$ cat src/rtl/fetch_queue_if.sv
// Issue-side and instruction-memory signals of the dual-issue fetch queue.
// master = the queue itself, slave = the memory/core environment around it.
interface fetch_queue_if;
   logic        imem_req;
   logic [31:0] imem_addr;
   logic [31:0] imem_rdata;
   logic [31:0] inst1;
   logic [31:0] inst2;
   logic        valid1;
   logic        valid2;
   logic [31:0] pc1;
   logic [1:0]  pop_cnt;
   logic        redirect;
   logic [31:0] redirect_pc;

   modport master (
      output imem_req, imem_addr, inst1, inst2, valid1, valid2, pc1,
      input  imem_rdata, pop_cnt, redirect, redirect_pc
   );

   modport slave (
      input  imem_req, imem_addr, inst1, inst2, valid1, valid2, pc1,
      output imem_rdata, pop_cnt, redirect, redirect_pc
   );
endinterface

$ cat src/rtl/fetch_queue.sv
// Dual-issue prefetch queue: streams sequential words from a 1-cycle imem into a circular buffer.
// Optional FETCHQ_PERF_EN adds perf_empty_cycles / perf_redirects counters.
module fetch_queue #(
   parameter int          DEPTH    = 8,
   parameter logic [31:0] RESET_PC = 32'h0
) (
   input  logic               clk,
   input  logic               reset,
   fetch_queue_if.master      bus
`ifdef FETCHQ_PERF_EN
   ,
   output logic [31:0]        perf_empty_cycles,
   output logic [31:0]        perf_redirects
`endif
);
   localparam int AW = $clog2(DEPTH);
   localparam int CW = AW + 1;
   localparam logic [CW:0] DEPTH_V = (CW+1)'(DEPTH);

   logic [31:0]   mem_q [DEPTH];
   logic [31:0]   fetch_pc_q, fetch_pc_d;
   logic [31:0]   head_pc_q, head_pc_d;
   logic [AW-1:0] rd_ptr_q, rd_ptr_d;
   logic [AW-1:0] wr_ptr_q, wr_ptr_d;
   logic [CW-1:0] count_q, count_d;
   logic          pending_q, pending_d;
   logic          drop_q, drop_d;

   logic          req_s;
   logic          push_s;
   logic          mem_we_s;
   logic [1:0]    pop_req_s;
   logic [1:0]    eff_pop_s;
   logic [31:0]   redir_pc_s;

   // Credit check, pop clamping and next-state computation
   always_comb begin
      pop_req_s  = (bus.pop_cnt == 2'd3) ? 2'd2 : bus.pop_cnt;
      if (CW'(pop_req_s) > count_q) begin
         eff_pop_s = count_q[1:0];
      end else begin
         eff_pop_s = pop_req_s;
      end
      // In-flight requests hold a slot so a returning word always has room
      req_s      = !reset && !bus.redirect &&
                   (((CW+1)'(count_q) + (CW+1)'(pending_q)) < DEPTH_V);
      push_s     = pending_q && !drop_q;
      redir_pc_s = {bus.redirect_pc[31:2], 2'b00};

      fetch_pc_d = fetch_pc_q;
      head_pc_d  = head_pc_q;
      rd_ptr_d   = rd_ptr_q;
      wr_ptr_d   = wr_ptr_q;
      count_d    = count_q;
      pending_d  = 1'b0;
      drop_d     = 1'b0;
      mem_we_s   = 1'b0;

      if (bus.redirect) begin
         count_d    = {CW{1'b0}};
         rd_ptr_d   = wr_ptr_q;
         fetch_pc_d = redir_pc_s;
         head_pc_d  = redir_pc_s;
         drop_d     = pending_q;
      end else begin
         mem_we_s   = push_s;
         pending_d  = req_s;
         fetch_pc_d = req_s ? (fetch_pc_q + 32'd4) : fetch_pc_q;
         wr_ptr_d   = push_s ? (wr_ptr_q + AW'(1)) : wr_ptr_q;
         rd_ptr_d   = rd_ptr_q + AW'(eff_pop_s);
         head_pc_d  = head_pc_q + {28'd0, eff_pop_s, 2'b00};
         count_d    = count_q + CW'(push_s) - CW'(eff_pop_s);
      end
   end

   // Queue control state
   always_ff @(posedge clk or posedge reset) begin
      if (reset) begin
         fetch_pc_q <= RESET_PC;
         head_pc_q  <= RESET_PC;
         rd_ptr_q   <= {AW{1'b0}};
         wr_ptr_q   <= {AW{1'b0}};
         count_q    <= {CW{1'b0}};
         pending_q  <= 1'b0;
         drop_q     <= 1'b0;
      end else begin
         fetch_pc_q <= fetch_pc_d;
         head_pc_q  <= head_pc_d;
         rd_ptr_q   <= rd_ptr_d;
         wr_ptr_q   <= wr_ptr_d;
         count_q    <= count_d;
         pending_q  <= pending_d;
         drop_q     <= drop_d;
      end
   end

   // Word storage; contents are meaningless until counted, so no reset
   always_ff @(posedge clk) begin
      if (mem_we_s) begin
         mem_q[wr_ptr_q] <= bus.imem_rdata;
      end
   end

   // Issue pair and fetch request, derived from state only (plus redirect for the request)
   always_comb begin
      bus.imem_req  = req_s;
      bus.imem_addr = fetch_pc_q;
      bus.inst1     = mem_q[rd_ptr_q];
      bus.inst2     = mem_q[rd_ptr_q + AW'(1)];
      bus.valid1    = (count_q != {CW{1'b0}});
      bus.valid2    = (count_q >= CW'(2));
      bus.pc1       = head_pc_q;
   end

`ifdef FETCHQ_PERF_EN
   logic [31:0] perf_empty_q, perf_empty_d;
   logic [31:0] perf_redir_q, perf_redir_d;

   // Performance counter increments
   always_comb begin
      perf_empty_d = perf_empty_q + ((count_q == {CW{1'b0}}) ? 32'd1 : 32'd0);
      perf_redir_d = perf_redir_q + (bus.redirect ? 32'd1 : 32'd0);
   end

   // Performance counters
   always_ff @(posedge clk or posedge reset) begin
      if (reset) begin
         perf_empty_q <= 32'd0;
         perf_redir_q <= 32'd0;
      end else begin
         perf_empty_q <= perf_empty_d;
         perf_redir_q <= perf_redir_d;
      end
   end

   assign perf_empty_cycles = perf_empty_q;
   assign perf_redirects    = perf_redir_q;
`endif
endmodule

$ cat src/flat_wrapper.sv
// flat-port wrapper written by rule: the top's interface ports become plain ports
module fetch_queue_flat 
#(
   parameter int          DEPTH    = 8,
   parameter logic [31:0] RESET_PC = 32'h0
)
  (clk, reset, bus_imem_req, bus_imem_addr, bus_inst1, bus_inst2, bus_valid1, bus_valid2, bus_pc1, bus_imem_rdata, bus_pop_cnt, bus_redirect, bus_redirect_pc);
  fetch_queue_if bus_i ();
  input  logic clk;
  input  logic reset;
  output wire logic [$bits(bus_i.imem_req)-1:0] bus_imem_req;
  output wire logic [$bits(bus_i.imem_addr)-1:0] bus_imem_addr;
  output wire logic [$bits(bus_i.inst1)-1:0] bus_inst1;
  output wire logic [$bits(bus_i.inst2)-1:0] bus_inst2;
  output wire logic [$bits(bus_i.valid1)-1:0] bus_valid1;
  output wire logic [$bits(bus_i.valid2)-1:0] bus_valid2;
  output wire logic [$bits(bus_i.pc1)-1:0] bus_pc1;
  input wire logic [$bits(bus_i.imem_rdata)-1:0] bus_imem_rdata;
  input wire logic [$bits(bus_i.pop_cnt)-1:0] bus_pop_cnt;
  input wire logic [$bits(bus_i.redirect)-1:0] bus_redirect;
  input wire logic [$bits(bus_i.redirect_pc)-1:0] bus_redirect_pc;
  assign bus_imem_req = bus_i.imem_req;
  assign bus_imem_addr = bus_i.imem_addr;
  assign bus_inst1 = bus_i.inst1;
  assign bus_inst2 = bus_i.inst2;
  assign bus_valid1 = bus_i.valid1;
  assign bus_valid2 = bus_i.valid2;
  assign bus_pc1 = bus_i.pc1;
  assign bus_i.imem_rdata = bus_imem_rdata;
  assign bus_i.pop_cnt = bus_pop_cnt;
  assign bus_i.redirect = bus_redirect;
  assign bus_i.redirect_pc = bus_redirect_pc;
  fetch_queue #(.DEPTH(DEPTH), .RESET_PC(RESET_PC)) u_core (.clk(clk), .reset(reset), .bus(bus_i));
endmodule
$ cat config.mk
export PLATFORM = ihp-sg13g2
export DESIGN_NAME = fetch_queue_flat
export DESIGN_NICKNAME = d
export VERILOG_FILES = /design/src/rtl/fetch_queue_if.sv /design/src/rtl/fetch_queue.sv /design/src/flat_wrapper.sv
export SDC_FILE = /design/constraint.sdc
export NUM_CORES = 1
export LEC_CHECK = 0
export BUFFER_PORTS_ARGS = -buffer_cell sg13g2_buf_2
export CAP_MARGIN = 20
export CORE_MARGIN = 20
export CORE_UTILIZATION = 40
export DETAILED_ROUTE_END_ITERATION = 16
export RECOVER_POWER = 100
export SLEW_MARGIN = 20
export SYNTH_ARGS = -nofsm -noshare
export SYNTH_HDL_FRONTEND = slang
export SYNTH_SLANG_ARGS = --single-unit
$ cat constraint.sdc
create_clock -name clk -period 2.44 [get_ports clk]
set_input_delay 0.122 -clock clk [delete_from_list [all_inputs] [get_ports clk]]
set_output_delay 0.122 -clock clk [all_outputs]
set_load 0.005 [all_outputs]
==> impl_metrics.ini, run 1 <==
[grt]
grt_max_degree = 9
grt.overflow.total = 0
antenna_found_initial = 0
grt_usage_pct = 7.50
grt_pass1_wl_um = 90300
grt_pass1_vias = 12200

[floorplanning]
coreArea_um2 = 78900
io_pins = 200
taps = 0
start_util_pct = 40.4
chipWidth_um = 322
rows = 74
die-area_um2 = 104000
die_height_um = 322

[drt]
dr.pass1.iters = 4
avgRoutedWirePerCell_um = 32.6
vias = 11000
route.antenna.remaining_nets = 0
drc = 0
drtIter0Drc = 365
wl_um = 59900
vias_per_cell = 6.00

[cells_and_area]
synthToLayoutAreaGrowth_pct = 17.0
final_cell_mix = 461 x mux2_1, 328 x dfrbpq_1, 257 x buf_1, 256 x tiehi, 71 x buf_2
regArea_um2 = 16100
layout_commonest_cell = mux2_1
multi_input_area_um2 = 14100
n_antenna_cell = 0
layoutNonFillerInstCount = 1837
post-route-util_pct = 47.3
nFillCells = 4404
design_area_um2 = 37300
nets = 1901
drive_gt1_share_pct = 7.02

[sta]
slew_viol_final = 0
rsz0062_at_grt = false
worstMarginPinSlew_ps = 677
tns_ps = 0
drv_fanout = 0
min_period_ps = 2060
setup_ws_ps = 377
finalHoldViolCount = 0
setup_viol = 0
fin_crit_sh_pct = 84.5
fmax_mhz = 485
fin_hold_ws_ps = 43.7
finClkSkew_ps = 4.64
relSlewSlack_pct = 73.0

[setup_path]
crit_buf_inv = 5
cp-end-kind = primary output
slowest_stage = buf_1
required_ps = 2320
path_class = reg2out
worstPathArrival_ps = 1940
path_common_cell = buf_1
max_stage_delay_ps = 310
cp-startpoint = u_core.rd_ptr_q[0]$_DFF_PP0_
cp_cell_sequence = buf_1 -> buf_2 -> buf_1 -> buf_1 -> mux4_1 -> buf_1
critPathLaunchType = register
worstReg2RegStart = u_core.pending_q$_DFF_PP0_
crit_fanout = 8
cp_top_family = buffers and inverters

[clock_network]
htreeDepth = 3
clk_pin_slew_ps = 30
clk_latency_ps = 280
cts-root-buf = buf_16
postCtsSetupRepairBufs = 0
cts.sinks = 328
cts_buffers = 50
cts_resized = 0
clockBufferDepth = 3
cts_tree = built

[run_status]
status = finished, final reports clean

[logic_synthesis]
synth_top_cell_by_area = dfrbpq_1
syn_area_um2 = 31900
yosysSeqAreaShare_pct = 50.4
yosys.cell_types.count = 37
netlist_instances = 1342
ys_ff_latch = 328
synth_top_area_share_pct = 50.4
ys_warn_count = 1
ys.flop_type = dfrbpq_1
synthTopCellsByArea = dfrbpq_1 50%, mux2_1 26%, mux4_1 7.6%, buf_1 2.0%, xnor2_1 1.8%
avgSynthCellArea_um2 = 23.8

[run]
maxCapViolCount = 0

[placement]
portBuffers = 193
place_area_um2 = 35000
hpwl_um = 45900
post-place-cells = 1773
dp_slack_ps = 603
routabilityCongestion = 0.563

[hold_path]
hp-start = bus_redirect_pc[4]
min-delay-path-class = in2reg

[power]
power.leakage_nw = 2850
vdd_drop_max_v = 0.0164
power.density_nw_per_um2 = 599
finalPower_mw = 22.4
## power breakdown
part / internal [mW] / switching (mW)
clock network: 3.39 / 1.66
registers: 9.76 / 0.829
logic: 4.04 / 2.67
total: 17.2 / 5.16
## layout make-up
type | instances | area share (%)
tie | 260 | 5.06
inverter | 17 | 0.248
sequential | 328 | 43.1
multi-input combinational | 840 | 37.7
timing repair buffer | 335 | 7.03
clock buffer | 57 | 6.93
## sequential cells by signal (all words and copies together) (netlist names)
name                  count
u_core.mem_q            256
u_core.bus.imem_addr     30
u_core.bus.pc1           30
u_core.count_q            4
u_core.rd_ptr_q           3
u_core.wr_ptr_q           3
u_core.drop_q             1
u_core.pending_q          1
## cell usage after synthesis, types with 17 or more instances
master	instances
a21oi_1	37
buf_1	88
buf_2	43
dfrbpq_1	328
inv_1	17
mux2_1	461
mux4_1	64
nand2_1	26
nand3_1	19
nor2_1	34
nor2b_1	19
o21ai_1	23
xnor2_1	39
xor2_1	27
## worst paths after layout
check	to	slack, ps	cells after the start
worst max-delay path	bus_inst2[22]	380	6
worst min-delay path	u_core.bus.pc1[4]$_DFF_PP0_	40	3
worst max register to register	u_core.mem_q[3][12]$_DFFE_PP_	430	8
worst min register to register	u_core.drop_q$_DFF_PP0_	300	1
max in group asynchronous	u_core.rd_ptr_q[1]$_DFF_PP0_	1600	4
min in group asynchronous	u_core.bus.imem_addr[4]$_DFFE_PP0P_	270	2
## logic make-up after synthesis
kind of cell | Yosys count | share of synthesized area, %
multiplexers | 525 | 33.9
XOR/XNOR | 66 | 3.00
AND/OR/NAND/NOR | 174 | 5.24
AO/OA/AOI/OAI | 75 | 2.22
other | 2 | 0.0455
flip-flops | 328 | 50.4
buffers and inverters | 172 | 5.25
## worst register-to-register path, stage by stage, from the launching register on
cell and delay, ps:
dfrbpq_1 200, nand2b_1 210, nor2_1 210, and2_1 150, nand2_1 80, nor2_1 260, buf_1 260, buf_1 300
mux2_1 220
## routing by layer
metal	GRT usage, %	vias to the layer above	share of wire (%)	wire (um)
Metal5	0	-	0.0033	2
Metal4	0	2	0.31	186
Metal3	12.8	69	47	28100
Metal2	17.7	5076	53	31600
Metal1	-	5872	-	-
## what timing repair did
| item | CTS | global route |
|---|---|---|
| hold buffers | 6 | 1 |
| setup endpoints to repair | 0 | 0 |
| hold endpoints to repair | 9 | 1 |
No activity file was read; power rests on OpenSTA's default activity.
==> inputs of run 2 (changes only) <==
--- a/config.mk
+++ b/config.mk
@@ -5,6 +5,7 @@
 export SDC_FILE = /design/constraint.sdc
 export NUM_CORES = 1
 export LEC_CHECK = 0
+export ABC_AREA = 1
 export BUFFER_PORTS_ARGS = -buffer_cell sg13g2_buf_2
 export CAP_MARGIN = 20
 export CORE_MARGIN = 20
==> constraint.sdc (replaced) <==
create_clock -name clk -period 1.77 [get_ports clk]
set_input_delay 0.0885 -clock clk [delete_from_list [all_inputs] [get_ports clk]]
set_output_delay 0.0885 -clock clk [all_outputs]
set_load 0.005 [all_outputs]
==> impl_metrics.ini, run 2 <==
[floorplanning]
die_height_um = 315
chipWidth_um = 315
coreArea_um2 = 73600
start_util_pct = 41.0
rows = 71
taps = 0
die-area_um2 = 99000
io_pins = 200

[logic_synthesis]
ys.flop_type = dfrbpq_1
synth_top_area_share_pct = 53.3
synth_top_cell_by_area = dfrbpq_1
synth_simple_gate_area_share_pct = 16.8
yosysSeqAreaShare_pct = 53.3
ys_ff_latch = 328
synth_comb_area_leader = compound AO/OA/AOI/OAI gates
yosysMostFrequentCell = nand2_1
syn_area_um2 = 30200
avgSynthCellArea_um2 = 15.8
synth.top_cells.by_count = 373 x nand2_1, 328 x dfrbpq_1, 324 x o21ai_1, 163 x a22oi_1, 153 x buf_1
netlist_instances = 1913
synthTopCellsByArea = dfrbpq_1 53%, o21ai_1 9.7%, nand2_1 9.0%, a22oi_1 5.9%, a221oi_1 3.8%
yosys.cell_types.count = 34
ys_warn_count = 1
synth_compound_area_share_pct = 22.4
synthMuxAreaShare_pct = 0
synthXorXnorAreaFrac_pct = 1.25

[setup_path]
slowest_stage = dfrbpq_1
worstPathArrival_ps = 2970
path_common_cell = buf_1
max_stage_delay_ps = 190
cp-end-kind = register
crit_fanout = 2
required_ps = 1970
path_class = reg2reg
critPathLaunchType = register

[cells_and_area]
final_cell_mix = 360 x nand2_1, 346 x buf_1, 324 x o21ai_1, 324 x dfrbpq_1, 279 x buf_2
design_area_um2 = 39700
nFillCells = 4088
synthToLayoutAreaGrowth_pct = 31.5
post-route-util_pct = 53.9
multi_input_area_um2 = 12300
n_antenna_cell = 0
max_flop_register = u_core.mem_q
drive_gt1_share_pct = 16.1
regArea_um2 = 16100
nets = 2830
layout_commonest_cell = nand2_1
layoutNonFillerInstCount = 2766
largest_reg_flops = 256

[drt]
wl_um = 77300
vias = 16700
vias_per_cell = 6.04
drtIter0Drc = 1157
route.antenna.remaining_nets = 0
drc = 0
dr.pass1.iters = 5
avgRoutedWirePerCell_um = 28.0

[clock_network]
cts.sinks = 328
cts-root-buf = buf_8
cts_buffers = 50
clk_pin_slew_ps = 30
clockBufferDepth = 3
htreeDepth = 3
cts_tree = built
clk_latency_ps = 340

[run]
maxCapViolCount = 0

[placement]
place_area_um2 = 35000
post-place-cells = 2517
routabilityCongestion = 0.549
hpwl_um = 56500
dp_slack_ps = -671
portBuffers = 193

[sta]
setup_ws_ps = -1000
finalHoldViolCount = 0
fmax_mhz = 361
min_period_ps = 2770
finClkSkew_ps = 10.9
setup_viol = 39
worstMarginPinSlew_ps = 292
rsz0062_at_grt = true
fin_hold_ws_ps = 58.1
drv_fanout = 0
slew_viol_final = 0
tns_ps = -18900
relSlewSlack_pct = 88.3
fin_crit_sh_pct = 157

[grt]
grt.overflow.total = 0
antenna_found_initial = 0
grt_usage_pct = 9.97
grt_pass1_wl_um = 117000
grt_max_degree = 9
grt_pass1_vias = 16600

[hold_path]
min-delay-path-class = in2reg

[power]
vdd_drop_max_v = 0.0251
finalPower_mw = 31.4
power.density_nw_per_um2 = 792
power.leakage_nw = 2370

[run_status]
violations = negative setup slack
status = finished with violations
[run 2: cell count changes after synthesis, moves of 65 or more]
cell,before,now
mux2_1,461,0
nand2_1,26,373
o21ai_1,23,324
a22oi_1,14,163
inv_1,17,117
a221oi_1,0,78
buf_1,88,153
[run 2: report_power, final]
group,total (mW),internal (mW),switching [mW]
Combinational,9.42,4.08,5.33
Clock,6.57,4.29,2.28
Sequential,15.4,13.9,1.49
Total,31.4,22.3,9.10
[run 2: path summary, 6_finish.rpt]
kind / from / slack (ps) / cells after the start / to
worst min-delay path: bus_imem_rdata[23] / 60 / 3 / u_core.mem_q[6][23]$_DFFE_PP_
max in group asynchronous: reset / 1030 / 4 / u_core.bus.imem_addr[21]$_DFFE_PP0P_
min in group asynchronous: reset / 180 / 2 / u_core.bus.imem_addr[8]$_DFFE_PP0P_
worst min register to register: u_core.pending_q$_DFF_PP0_ / 260 / 2 / u_core.drop_q$_DFF_PP0_
worst max register to register: u_core.bus.imem_addr[2]$_DFFE_PP0P_ / -1000 / 32 / u_core.bus.imem_addr[7]$_DFFE_PP0P_
worst max-delay path: u_core.bus.imem_addr[2]$_DFFE_PP0P_ / -1000 / 32 / u_core.bus.imem_addr[7]$_DFFE_PP0P_
[run 2: cell type report]
class / instances / area share [%]
Timing Repair Buffer: 699 / 16.0
Tie cell: 260 / 4.76
Sequential cell: 328 / 40.5
Multi-Input combinational cell: 1304 / 31.0
Clock buffer: 57 / 6.03
Inverter: 118 / 1.66
[run 2: worst max-delay path: cells and delay by family, from the launching register on]
family	cells	cell delay [ps]
AO/OA/AOI/OAI	1	120
buffers and inverters	26	1980
XOR/XNOR	1	70
flip-flops	1	190
AND/OR/NAND/NOR	4	290
[run 2: what timing repair did]
| item | 4_1_cts | 5_1_grt |
|---|---|---|
| setup buffers | 147 | 80 |
| gates cloned | 0 | 0 |
| pin swaps | 15 | 40 |
| hold buffers | 33 | 0 |
| endpoints found under the hold margin | 59 | 0 |
| setup endpoints to repair | 91 | 96 |
| resized for setup | 65 | 91 |
[run 2: logic make-up after synthesis]
family | Yosys count
compound gates | 655
simple gates | 623
flops | 328
buf+inv | 279
xor+xnor | 26
other cells | 2
[run 2: metal layers]
| layer | wire [um] | global-route usage [%] | up-vias |
|---|---|---|---|
| Metal5 | 293 | 0.118 | - |
| Metal4 | 3760 | 0.474 | 14 |
| Metal3 | 33200 | 15.4 | 564 |
| Metal2 | 40100 | 24.9 | 7748 |
| Metal1 | - | - | 8387 |
